[src/rtl/serial_bit_tx.sv]
// serial_bit_tx: parallel-in, serial-out frame transmitter.
// Frame on sdo: start bit (0), DATA_W data bits LSB first, optional even
// parity bit, stop bit (1). Each bit is held for CLKS_PER_BIT clocks.
// sdo and sdo_b are both registered; sdo_b is always the complement of sdo.
// Optional feature macro: SERIAL_BIT_TX_PARITY_EN (adds the PARITY state).
//
// Handshake: a word is accepted on a rising edge where tx_valid=1 and
// tx_ready=1. tx_ready is high only in IDLE. tx_valid may stay high while
// busy; the word is simply taken at the next IDLE edge. tx_data is sampled
// only on the accepting edge.
module serial_bit_tx #(
    parameter int DATA_W       = 8,
    parameter int CLKS_PER_BIT = 4
) (
    input  logic              clk,
    input  logic              rst,
    input  logic [DATA_W-1:0] tx_data,
    input  logic              tx_valid,
    output logic              tx_ready,
    output logic              sdo,
    output logic              sdo_b,
    output logic              busy,
    output logic              done,
    output logic [2:0]        dbg_state
);

    localparam int BAUD_W = (CLKS_PER_BIT > 1) ? $clog2(CLKS_PER_BIT) : 1;
    localparam int BIT_W  = (DATA_W > 1) ? $clog2(DATA_W) : 1;
    localparam logic [BAUD_W-1:0] BAUD_LAST = BAUD_W'(CLKS_PER_BIT - 1);
    localparam logic [BIT_W-1:0]  BIT_LAST  = BIT_W'(DATA_W - 1);

    typedef enum logic [2:0] {
        ST_IDLE   = 3'd0,
        ST_START  = 3'd1,
        ST_DATA   = 3'd2,
`ifdef SERIAL_BIT_TX_PARITY_EN
        ST_PARITY = 3'd3,
`endif
        ST_STOP   = 3'd4
    } state_t;

    state_t              r_state;
    state_t              w_state_nxt;
    logic [DATA_W-1:0]   r_shift;
    logic [DATA_W-1:0]   w_shift_nxt;
    logic [DATA_W-1:0]   w_shift_dn;
    logic [BAUD_W-1:0]   r_baud;
    logic [BAUD_W-1:0]   w_baud_nxt;
    logic [BIT_W-1:0]    r_bit;
    logic [BIT_W-1:0]    w_bit_nxt;
    logic                r_sdo;
    logic                w_sdo_nxt;
    logic                r_sdo_b;
    logic                r_done;
    logic                w_done_nxt;
    logic                w_baud_last;
`ifdef SERIAL_BIT_TX_PARITY_EN
    logic                r_parity;
    logic                w_parity_nxt;
`endif

    assign w_baud_last = (r_baud == BAUD_LAST);
    assign w_shift_dn  = r_shift >> 1;

    // State register.
    always_ff @(posedge clk or posedge rst) begin
        if (rst) begin
            r_state <= ST_IDLE;
        end else begin
            r_state <= w_state_nxt;
        end
    end

    // Next-state and next-output decode; the serial level for the coming
    // bit is computed here so sdo itself comes straight from a flop.
    always_comb begin
        w_state_nxt  = r_state;
        w_shift_nxt  = r_shift;
        w_baud_nxt   = r_baud;
        w_bit_nxt    = r_bit;
        w_sdo_nxt    = r_sdo;
        w_done_nxt   = 1'b0;
`ifdef SERIAL_BIT_TX_PARITY_EN
        w_parity_nxt = r_parity;
`endif
        case (r_state)
            ST_IDLE: begin
                w_sdo_nxt  = 1'b1;
                w_baud_nxt = '0;
                w_bit_nxt  = '0;
                if (tx_valid) begin
                    w_shift_nxt  = tx_data;
`ifdef SERIAL_BIT_TX_PARITY_EN
                    w_parity_nxt = ^tx_data;
`endif
                    w_state_nxt  = ST_START;
                    w_sdo_nxt    = 1'b0;
                end
            end
            ST_START: begin
                w_baud_nxt = r_baud + 1'b1;
                if (w_baud_last) begin
                    w_baud_nxt  = '0;
                    w_state_nxt = ST_DATA;
                    w_sdo_nxt   = r_shift[0];
                end
            end
            ST_DATA: begin
                w_baud_nxt = r_baud + 1'b1;
                if (w_baud_last) begin
                    w_baud_nxt = '0;
                    if (r_bit == BIT_LAST) begin
`ifdef SERIAL_BIT_TX_PARITY_EN
                        w_state_nxt = ST_PARITY;
                        w_sdo_nxt   = r_parity;
`else
                        w_state_nxt = ST_STOP;
                        w_sdo_nxt   = 1'b1;
`endif
                    end else begin
                        w_bit_nxt   = r_bit + 1'b1;
                        w_shift_nxt = w_shift_dn;
                        w_sdo_nxt   = w_shift_dn[0];
                    end
                end
            end
`ifdef SERIAL_BIT_TX_PARITY_EN
            ST_PARITY: begin
                w_baud_nxt = r_baud + 1'b1;
                if (w_baud_last) begin
                    w_baud_nxt  = '0;
                    w_state_nxt = ST_STOP;
                    w_sdo_nxt   = 1'b1;
                end
            end
`endif
            ST_STOP: begin
                w_baud_nxt = r_baud + 1'b1;
                if (w_baud_last) begin
                    w_baud_nxt  = '0;
                    w_state_nxt = ST_IDLE;
                    w_sdo_nxt   = 1'b1;
                    w_done_nxt  = 1'b1;
                end
            end
            default: begin
                w_state_nxt = ST_IDLE;
                w_sdo_nxt   = 1'b1;
                w_baud_nxt  = '0;
                w_bit_nxt   = '0;
            end
        endcase
    end

    // Datapath registers: shift register, counters and registered outputs.
    always_ff @(posedge clk or posedge rst) begin
        if (rst) begin
            r_shift  <= '0;
            r_baud   <= '0;
            r_bit    <= '0;
            r_sdo    <= 1'b1;
            r_sdo_b  <= 1'b0;
            r_done   <= 1'b0;
`ifdef SERIAL_BIT_TX_PARITY_EN
            r_parity <= 1'b0;
`endif
        end else begin
            r_shift  <= w_shift_nxt;
            r_baud   <= w_baud_nxt;
            r_bit    <= w_bit_nxt;
            r_sdo    <= w_sdo_nxt;
            r_sdo_b  <= ~w_sdo_nxt;
            r_done   <= w_done_nxt;
`ifdef SERIAL_BIT_TX_PARITY_EN
            r_parity <= w_parity_nxt;
`endif
        end
    end

    assign tx_ready  = (r_state == ST_IDLE);
    assign busy      = (r_state != ST_IDLE);
    assign sdo       = r_sdo;
    assign sdo_b     = r_sdo_b;
    assign done      = r_done;
    assign dbg_state = r_state;

endmodule

[config.mk]
export PLATFORM = ihp-sg13g2
export DESIGN_NAME = serial_bit_tx
export DESIGN_NICKNAME = d
export VERILOG_FILES = /design/src/rtl/serial_bit_tx.sv
export SDC_FILE = /design/constraint.sdc
export NUM_CORES = 1
export LEC_CHECK = 0
export BUFFER_PORTS_ARGS = -buffer_cell sg13g2_buf_4
export CAP_MARGIN = 20
export CORE_AREA = 18 18 81 84
export CTS_CLUSTER_DIAMETER = 200
export DETAILED_ROUTE_END_ITERATION = 6
export DIE_AREA = 0 0 99 102
export HOLD_SLACK_MARGIN = 0.03
export PLACE_DENSITY = 0.68
export RECOVER_POWER = 50
export SYNTH_ARGS = -nofsm -noshare
export SYNTH_HDL_FRONTEND = slang
export SYNTH_SLANG_ARGS = --single-unit
[constraint.sdc]
create_clock -name clk -period 1.2 [get_ports clk]
set_clock_uncertainty 0.1 [all_clocks]
set_input_delay 0.12 -clock clk [delete_from_list [all_inputs] [get_ports clk]]
set_output_delay 0.12 -clock clk [all_outputs]
set_load 0.01 [all_outputs]
[ihp-sg13g2_excerpts/config.mk]
# From ihp-sg13g2/config.mk (excerpt)
# A value set with ?= is a default, which the design's own settings replace.
export DONT_USE_CELLS += \
sg13g2_lgcp_1 \
sg13g2_sighold \
sg13g2_slgcp_1 \
sg13g2_dfrbp_2
export IO_PLACER_V ?= Metal2
export IO_PLACER_H ?= Metal3
export CORE_MARGIN ?= 17.5
export PLACE_DENSITY ?= 0.65
export MIN_ROUTING_LAYER    ?= Metal2
export MAX_ROUTING_LAYER    ?= Metal5
[ihp-sg13g2_excerpts/tech.lef]
# From ihp-sg13g2/lef/sg13g2_tech.lef (excerpt)
LAYER Metal2
  TYPE ROUTING ;
  DIRECTION VERTICAL ;
  PITCH 0.48 ;
  WIDTH 0.20 ;
END Metal2
LAYER Metal3
  TYPE ROUTING ;
  DIRECTION HORIZONTAL ;
  PITCH 0.42 ;
  WIDTH 0.20 ;
END Metal3
LAYER Metal4
  TYPE ROUTING ;
  DIRECTION VERTICAL ;
  PITCH 0.48 ;
  WIDTH 0.20 ;
END Metal4
LAYER Metal5
  TYPE ROUTING ;
  DIRECTION HORIZONTAL ;
  PITCH 0.42 ;
  WIDTH 0.20 ;
END Metal5
# From ihp-sg13g2/lef/sg13g2_stdcell.lef (excerpt)
SITE CoreSite
  CLASS CORE ;
  SIZE 0.48 BY 3.78 ;
END CoreSite
[ihp-sg13g2_excerpts/setRC.tcl]
# From ihp-sg13g2/setRC.tcl (excerpt)
# kohm/um and pF/um, for estimates until the routed wires are extracted.
set_layer_rc -layer Metal2 -resistance 2.53519E-03 -capacitance 1.69121E-04
set_layer_rc -layer Metal3 -resistance 1.54329E-03 -capacitance 1.82832E-04
set_layer_rc -layer Metal4 -resistance 6.31424E-04 -capacitance 1.66454E-04
set_layer_rc -layer Metal5 -resistance 6.84051E-04 -capacitance 8.57431E-05
set_wire_rc -signal -resistance 2.07259E-03 -capacitance 1.73072E-04
set_wire_rc -clock -resistance 2.48603E-03 -capacitance 1.44812E-04
[ihp-sg13g2_excerpts/cells.lib]
/* Excerpt of the cell library that the flow read, with its values unchanged. It holds, for a
   selection of cell families, the type with the most total area after synthesis. Some cells of the
   worst setup path after layout are included. Some of that path's arcs have their delay table, in
   full. Everything else is left out. */
/* ihp-sg13g2/lib/sg13g2_stdcell_typ_1p20V_25C.lib */
library (sg13g2_stdcell_typ_1p20V_25C) {
  delay_model : table_lookup;
  capacitive_load_unit (1,pf);
  leakage_power_unit : "1pW";
  time_unit : "1ns";
  voltage_unit : "1V";
  input_threshold_pct_fall : 50;
  input_threshold_pct_rise : 50;
  nom_temperature : 25;
  nom_voltage : 1.2;
  output_threshold_pct_fall : 50;
  output_threshold_pct_rise : 50;
  slew_lower_threshold_pct_fall : 20;
  slew_lower_threshold_pct_rise : 20;
  slew_upper_threshold_pct_fall : 80;
  slew_upper_threshold_pct_rise : 80;
  operating_conditions (sg13g2_stdcell_typ_1p20V_25C) {
    process : 1;
    temperature : 25;
    voltage : 1.2;
  }
  lu_table_template (TIMING_DELAY_7x7ds1) {
    variable_1 : input_net_transition;
    variable_2 : total_output_net_capacitance;
  }
  cell (sg13g2_a21oi_1) {
    area : 9.072;
    cell_leakage_power : 114.477;
    pin (Y) {
      direction : "output";
      function : "!((A1*A2)+B1)";
    }
    pin (A1) {
      direction : "input";
      capacitance : 0.00301392;
    }
    pin (A2) {
      direction : "input";
      capacitance : 0.00304949;
    }
    pin (B1) {
      direction : "input";
      capacitance : 0.00287829;
    }
  }
  cell (sg13g2_buf_2) {
    area : 9.072;
    pin (X) {
      direction : "output";
      function : "A";
      timing () {
        related_pin : "A";
        timing_sense : positive_unate;
        timing_type : combinational;
        cell_rise (TIMING_DELAY_7x7ds1) {
          index_1 ("0.0186, 0.0966, 0.174, 0.3294, 0.6408, 1.263, 2.5074");
          index_2 ("0.001, 0.0468, 0.078, 0.1296, 0.216, 0.36, 0.6");
          values ( \
            "0.0560683, 0.126202, 0.169967, 0.241918, 0.362315, 0.562233, 0.895548", \
            "0.0935084, 0.164723, 0.20844, 0.280341, 0.400506, 0.601202, 0.934418", \
            "0.117733, 0.190429, 0.234213, 0.306203, 0.42641, 0.626761, 0.960431", \
            "0.152792, 0.229717, 0.272788, 0.344359, 0.46425, 0.664215, 0.997503", \
            "0.200937, 0.287749, 0.330368, 0.401223, 0.520785, 0.719891, 1.05289", \
            "0.26609, 0.368462, 0.411913, 0.48229, 0.601108, 0.800279, 1.13212", \
            "0.354724, 0.48041, 0.528316, 0.600564, 0.719995, 0.917843, 1.24889" \
          );
        }
      }
    }
    pin (A) {
      direction : "input";
      capacitance : 0.00261926;
    }
  }
  cell (sg13g2_dfrbpq_1) {
    area : 48.9888;
    cell_leakage_power : 510.516;
    pin (Q) {
      direction : "output";
      function : "IQ";
    }
    pin (CLK) {
      direction : "input";
      capacitance : 0.00276968;
    }
    pin (D) {
      direction : "input";
      capacitance : 0.00141962;
    }
    pin (RESET_B) {
      direction : "input";
      capacitance : 0.00508666;
    }
    ff (IQ,IQN) {
      clear : "RESET_B'";
      clocked_on : "CLK";
      next_state : "D";
    }
  }
  cell (sg13g2_inv_1) {
    area : 5.4432;
    pin (Y) {
      direction : "output";
      function : "!(A)";
      timing () {
        related_pin : "A";
        timing_sense : negative_unate;
        timing_type : combinational;
        cell_rise (TIMING_DELAY_7x7ds1) {
          index_1 ("0.0186, 0.0966, 0.174, 0.3294, 0.6408, 1.263, 2.5074");
          index_2 ("0.001, 0.0234, 0.039, 0.0648, 0.108, 0.18, 0.3");
          values ( \
            "0.0205647, 0.0848969, 0.128137, 0.199515, 0.318905, 0.518173, 0.849492", \
            "0.0398334, 0.127379, 0.172342, 0.243951, 0.363448, 0.563548, 0.894211", \
            "0.0494593, 0.16103, 0.211237, 0.285953, 0.405855, 0.604919, 0.93662", \
            "0.06145, 0.213087, 0.276414, 0.363301, 0.491278, 0.693125, 1.02497", \
            "0.0755205, 0.288689, 0.374069, 0.487653, 0.64212, 0.86334, 1.20383", \
            "0.0904964, 0.386189, 0.508826, 0.663145, 0.869187, 1.1435, 1.52963", \
            "0.103076, 0.507299, 0.680755, 0.904929, 1.19043, 1.56201, 2.05537" \
          );
        }
      }
    }
    pin (A) {
      direction : "input";
      capacitance : 0.00286745;
    }
  }
  cell (sg13g2_mux2_1) {
    area : 18.144;
    cell_leakage_power : 246.339;
    pin (X) {
      direction : "output";
      function : "(!S*A0)+(S*A1)";
    }
    pin (A0) {
      direction : "input";
      capacitance : 0.00278055;
    }
    pin (A1) {
      direction : "input";
      capacitance : 0.00288461;
    }
    pin (S) {
      direction : "input";
      capacitance : 0.00505031;
    }
  }
  cell (sg13g2_nor2_1) {
    area : 7.2576;
    cell_leakage_power : 82.9235;
    pin (Y) {
      direction : "output";
      function : "!(A+B)";
    }
    pin (A) {
      direction : "input";
      capacitance : 0.00304068;
    }
    pin (B) {
      direction : "input";
      capacitance : 0.00291906;
    }
  }
  cell (sg13g2_o21ai_1) {
    area : 9.072;
    cell_leakage_power : 126.64;
    pin (Y) {
      direction : "output";
      function : "!((A1+A2)*B1)";
    }
    pin (A1) {
      direction : "input";
      capacitance : 0.00337155;
    }
    pin (A2) {
      direction : "input";
      capacitance : 0.0033406;
    }
    pin (B1) {
      direction : "input";
      capacitance : 0.00320963;
    }
  }
}
# Cells and area after synthesis, for the excerpt's cell types
[synth_cell_usage]
columns = ["lib_cell", "n", "area_um2"]
rows = [
  ["dfrbpq_1", 19, 930.8],
  ["mux2_1", 14, 254.0],
  ["nor2_1", 12, 87.1],
  ["a21oi_1", 9, 81.6],
  ["o21ai_1", 7, 63.5],
  ["inv_1", 6, 32.7],
  ["buf_2", 3, 27.2],
  ["other types (18)", 41, 428.0],
  ["total", 111, 1905.0],
]

# Worst setup path after layout, arc by arc
# With extracted wires. A load is pins plus wire; the timer also models wire resistance, so a delay can differ from the table's value at that load.
[layout_launch]
kind = "reg2out"
launch_clk_at_ns = 0.1889
[layout_arcs]
columns = ["lib_cell", "arc", "edge_in_out", "wire_delay_in_ns", "in_slew_ns", "fanout", "load_cap_pF", "arc_delay_ns"]
rows = [
  ["dfrbpq_2", "CLK -> Q", "rise -> rise", 0.0000, 0.0582, 8, 0.0348, 0.2390],
  ["buf_2", "A -> X", "rise -> rise", 0.0007, 0.0811, 7, 0.0323, 0.1343],
  ["buf_1", "A -> X", "rise -> rise", 0.0003, 0.0758, 4, 0.0198, 0.1296],
  ["nor2_2", "A -> Y", "rise -> fall", 0.0001, 0.0886, 2, 0.0103, 0.0636],
  ["inv_1", "A -> Y", "fall -> rise", 0.0001, 0.0392, 1, 0.0054, 0.0394],
  ["buf_4", "A -> X", "rise -> rise", 0.0000, 0.0327, 1, 0.0143, 0.0892],
]
[layout_capture]
t_arrival_ns = 0.8854
t_required_ns = 0.9800
path_slack_ns = 0.0946

==> impl_metrics.json <==
{
  "syn_area_sq_um": 1910,
  "synth_top_area_share_pct": 48.9,
  "fp.dieW_um": 99,
  "drv_fanout": 0,
  "post-route-util_pct": 55.9,
  "clkLatencyLatePin_ps": 190,
  "n_tap_cell": 0,
  "fin_tns_setup_ps": 0,
  "hold_start": "tx_valid",
  "die_area_sq_um": 10100,
  "first_pass_iters": 4,
  "floorplan.initialDensity_pct": 47.5,
  "yosysUniqueCellTypes": 25,
  "final_nets": 151,
  "post_layout_nonfiller_instances": 139,
  "syn_avg_cell_area_sq_um": 17.2,
  "required_ps": 980,
  "clock_sinks": 19,
  "viasPerCell": 6.02,
  "rsz0062_at_grt": "no",
  "r2r_slack_ps": 110,
  "finalCritPeriodShare_pct": 92.1,
  "crit_fanout": 8,
  "yosysSeqAreaShare_pct": 48.9,
  "maxSlewViolCount": 0,
  "cts_buffers": 5,
  "outcome": "completed",
  "hold_depth": 3,
  "antenna_found_initial": 0,
  "layout-drive-gt1-share_pct": 23.0,
  "p_leak_nw": 122,
  "synth_cells": 111,
  "grt_pass1_vias": 908,
  "synth.most_common_cell": "dfrbpq_1",
  "critical_path.reg2reg.endpoint": "r_shift[0]$_DFFE_PP0P_",
  "die_h_um": 102,
  "synthTopCellsByCount": "dfrbpq_1 (19), mux2_1 (14), nor2_1 (12), a21oi_1 (9)",
  "routed_wl_mm": 3.06,
  "wl_metal2_mm": 1.63,
  "max_freq_ghz": 0.905,
  "total_power_mw": 2.27,
  "io_buffers": 18,
  "rows": 17,
  "ys_ff_latch": 19,
  "tightest_slew_ps": 233,
  "hold_viol": 0,
  "fin_hold_ws_ps": 32.5,
  "powerDensity_nw_per_um2": 1010,
  "dp_cells": 133,
  "worstSetupEndpointType": "output pin",
  "core_area_sq_um": 4010,
  "dp_hpwl_mm": 2.46,
  "area_growth_pct": 17.7,
  "grt_pass1_wl_mm": 5.39,
  "grt_max_degree": 9,
  "cts_tree": "done",
  "fin_crit_ps": 1110,
  "startpoint_type": "register",
  "wl_metal4_um": 42,
  "min_to": "dbg_state[0]$_DFFE_PP0P_",
  "dr.first_iter.drc_count": 68,
  "gr-total-overflow": 0,
  "gp_congestion": 0.477,
  "setup_viol": 0,
  "max-cap-violations": 0,
  "netlist_top_cells_area": "dfrbpq_1 (49%), mux2_1 (13%), nor2_1 (4.6%), a21oi_1 (4.3%), nor2b_1 (3.3%)",
  "routed-via-count": 837,
  "ys.flop_type": "dfrbpq_1",
  "ys.warnings.count": 1,
  "ctsHoldBuffers": 0,
  "r2r_cells": 5,
  "fillerInstances": 226,
  "ant_nets": 0,
  "synth_fp_nets": 122,
  "hp-class": "input port to register",
  "n_antenna_cell": 0,
  "cts.path.max_buffers": 2,
  "vdd_ir_drop_max_mv": 10.6,
  "drcViolationCount": 0,
  "relSlewSlack_pct": 90.7,
  "track_usage_pct": 4.88,
  "io_pins": 19,
  "wl_per_cell_um": 22.0,
  "r2r-start": "r_bit[2]$_DFFE_PP0P_",
  "h-tree-depth": 2,
  "cp_data_arrival_time_ps": 890,
  "dr_wl_metal3_mm": 1.39,
  "clkTransAtPathRegs_ps": 60,
  "cts_root_buffer": "buf_2",
  "crit_type": "register to output pin",
  "synth.largest_area_cell": "dfrbpq_1"
}
-- worst max path at each step --
stage / from / endpoint / cells after the start
2_1_floorplan: r_bit[2]$_DFFE_PP0P_ / r_shift[1]$_DFFE_PP0P_ / 5
3_3_place_gp: dbg_state[1]$_DFFE_PP0P_ / dbg_state[2]$_DFFE_PP0P_ / 5
3_5_place_dp: r_bit[2]$_DFFE_PP0P_ / r_shift[5]$_DFFE_PP0P_ / 5
4_1_cts: dbg_state[1]$_DFFE_PP0P_ / busy / 5
5_1_grt: dbg_state[1]$_DFFE_PP0P_ / busy / 5
6_report: dbg_state[1]$_DFFE_PP0P_ / busy / 5
-- flip-flops by register name (all words and copies together), names as in the netlist --
| signal | flops |
|---|---|
| done | 1 |
| dbg_state | 3 |
| r_shift | 8 |
| r_baud | 2 |
| sdo_b | 1 |
| sdo | 1 |
| r_bit | 3 |
-- worst max-delay path, cell delays in order (launching register included) --
cell and delay, ps:
dfrbpq_2 240, buf_2 130, buf_1 130, nor2_2 60
inv_1 40, buf_4 90
-- layout make-up --
cell class / instances / area [sq um] / share of cell area (%)
clock buffers: 5 / 45.4 / 2.02
repair buffers: 28 / 341 / 15.2
inverters: 6 / 32.7 / 1.46
multi-input cells: 80 / 882 / 39.3
clock inverters: 1 / 5.44 / 0.243
flip-flops and latches: 19 / 936 / 41.7
-- cell families (layout without fill, tap and decap cells) --
kind of cell | Yosys count | after routing | share of synthesized area, %
xor+xnor | 1 | 1 | 0.762
flops | 19 | 19 | 48.9
buf+inv | 12 | 40 | 5.05
compound gates | 23 | 23 | 12.0
mux | 14 | 14 | 13.3
simple gates | 42 | 42 | 20.0
-- what timing repair did --
item	in CTS	in global routing
endpoints found under the setup margin	2	2
resized for setup	2	4
setup buffers	0	0
-- metrics by stage --
| step | area [sq um] | worst slack (ps) |
|---|---|---|
| 2_1_floorplan | 1910 | 210 |
| 3_3_place_gp | 2180 | 129 |
| 3_5_place_dp | 2180 | 132 |
| 4_1_cts | 2240 | 20.1 |
| 5_1_grt | 2240 | 7.07 |
| 6_report | 2240 | 94.6 |
-- report_power, final --
part / switching (mW) / internal, mW
Clock: 0.134 / 0.0854
Sequential: 0.107 / 1.18
Combinational: 0.350 / 0.411
-- layer usage --
metal	global-route usage (%)	share of wire [%]
Metal2	12.3	53
Metal3	7.69	45
Metal4	0	1.4
Metal5	0	0
-- cell usage in the layout (no fill, tap or decap) --
cell,count
nand2b_1,4
nor4_1,2
dlygate4sd2_1,4
and2_1,1
inv_1,7
o21ai_1,7
or2_1,2
buf_2,9
a21oi_1,9
and3_2,1
nor2b_1,7
a21o_1,2
a221oi_1,1
nand2b_2,1
nand2_1,4
nor2_2,1
nand3_1,2
xnor2_1,1
nor3_1,3
nor3_2,2
dfrbpq_1,16
dfrbpq_2,3
buf_4,14
nand2_2,1
buf_1,6
mux2_1,14
nor2_1,11
a22oi_1,4
No activity file was read; power rests on OpenSTA's default activity.
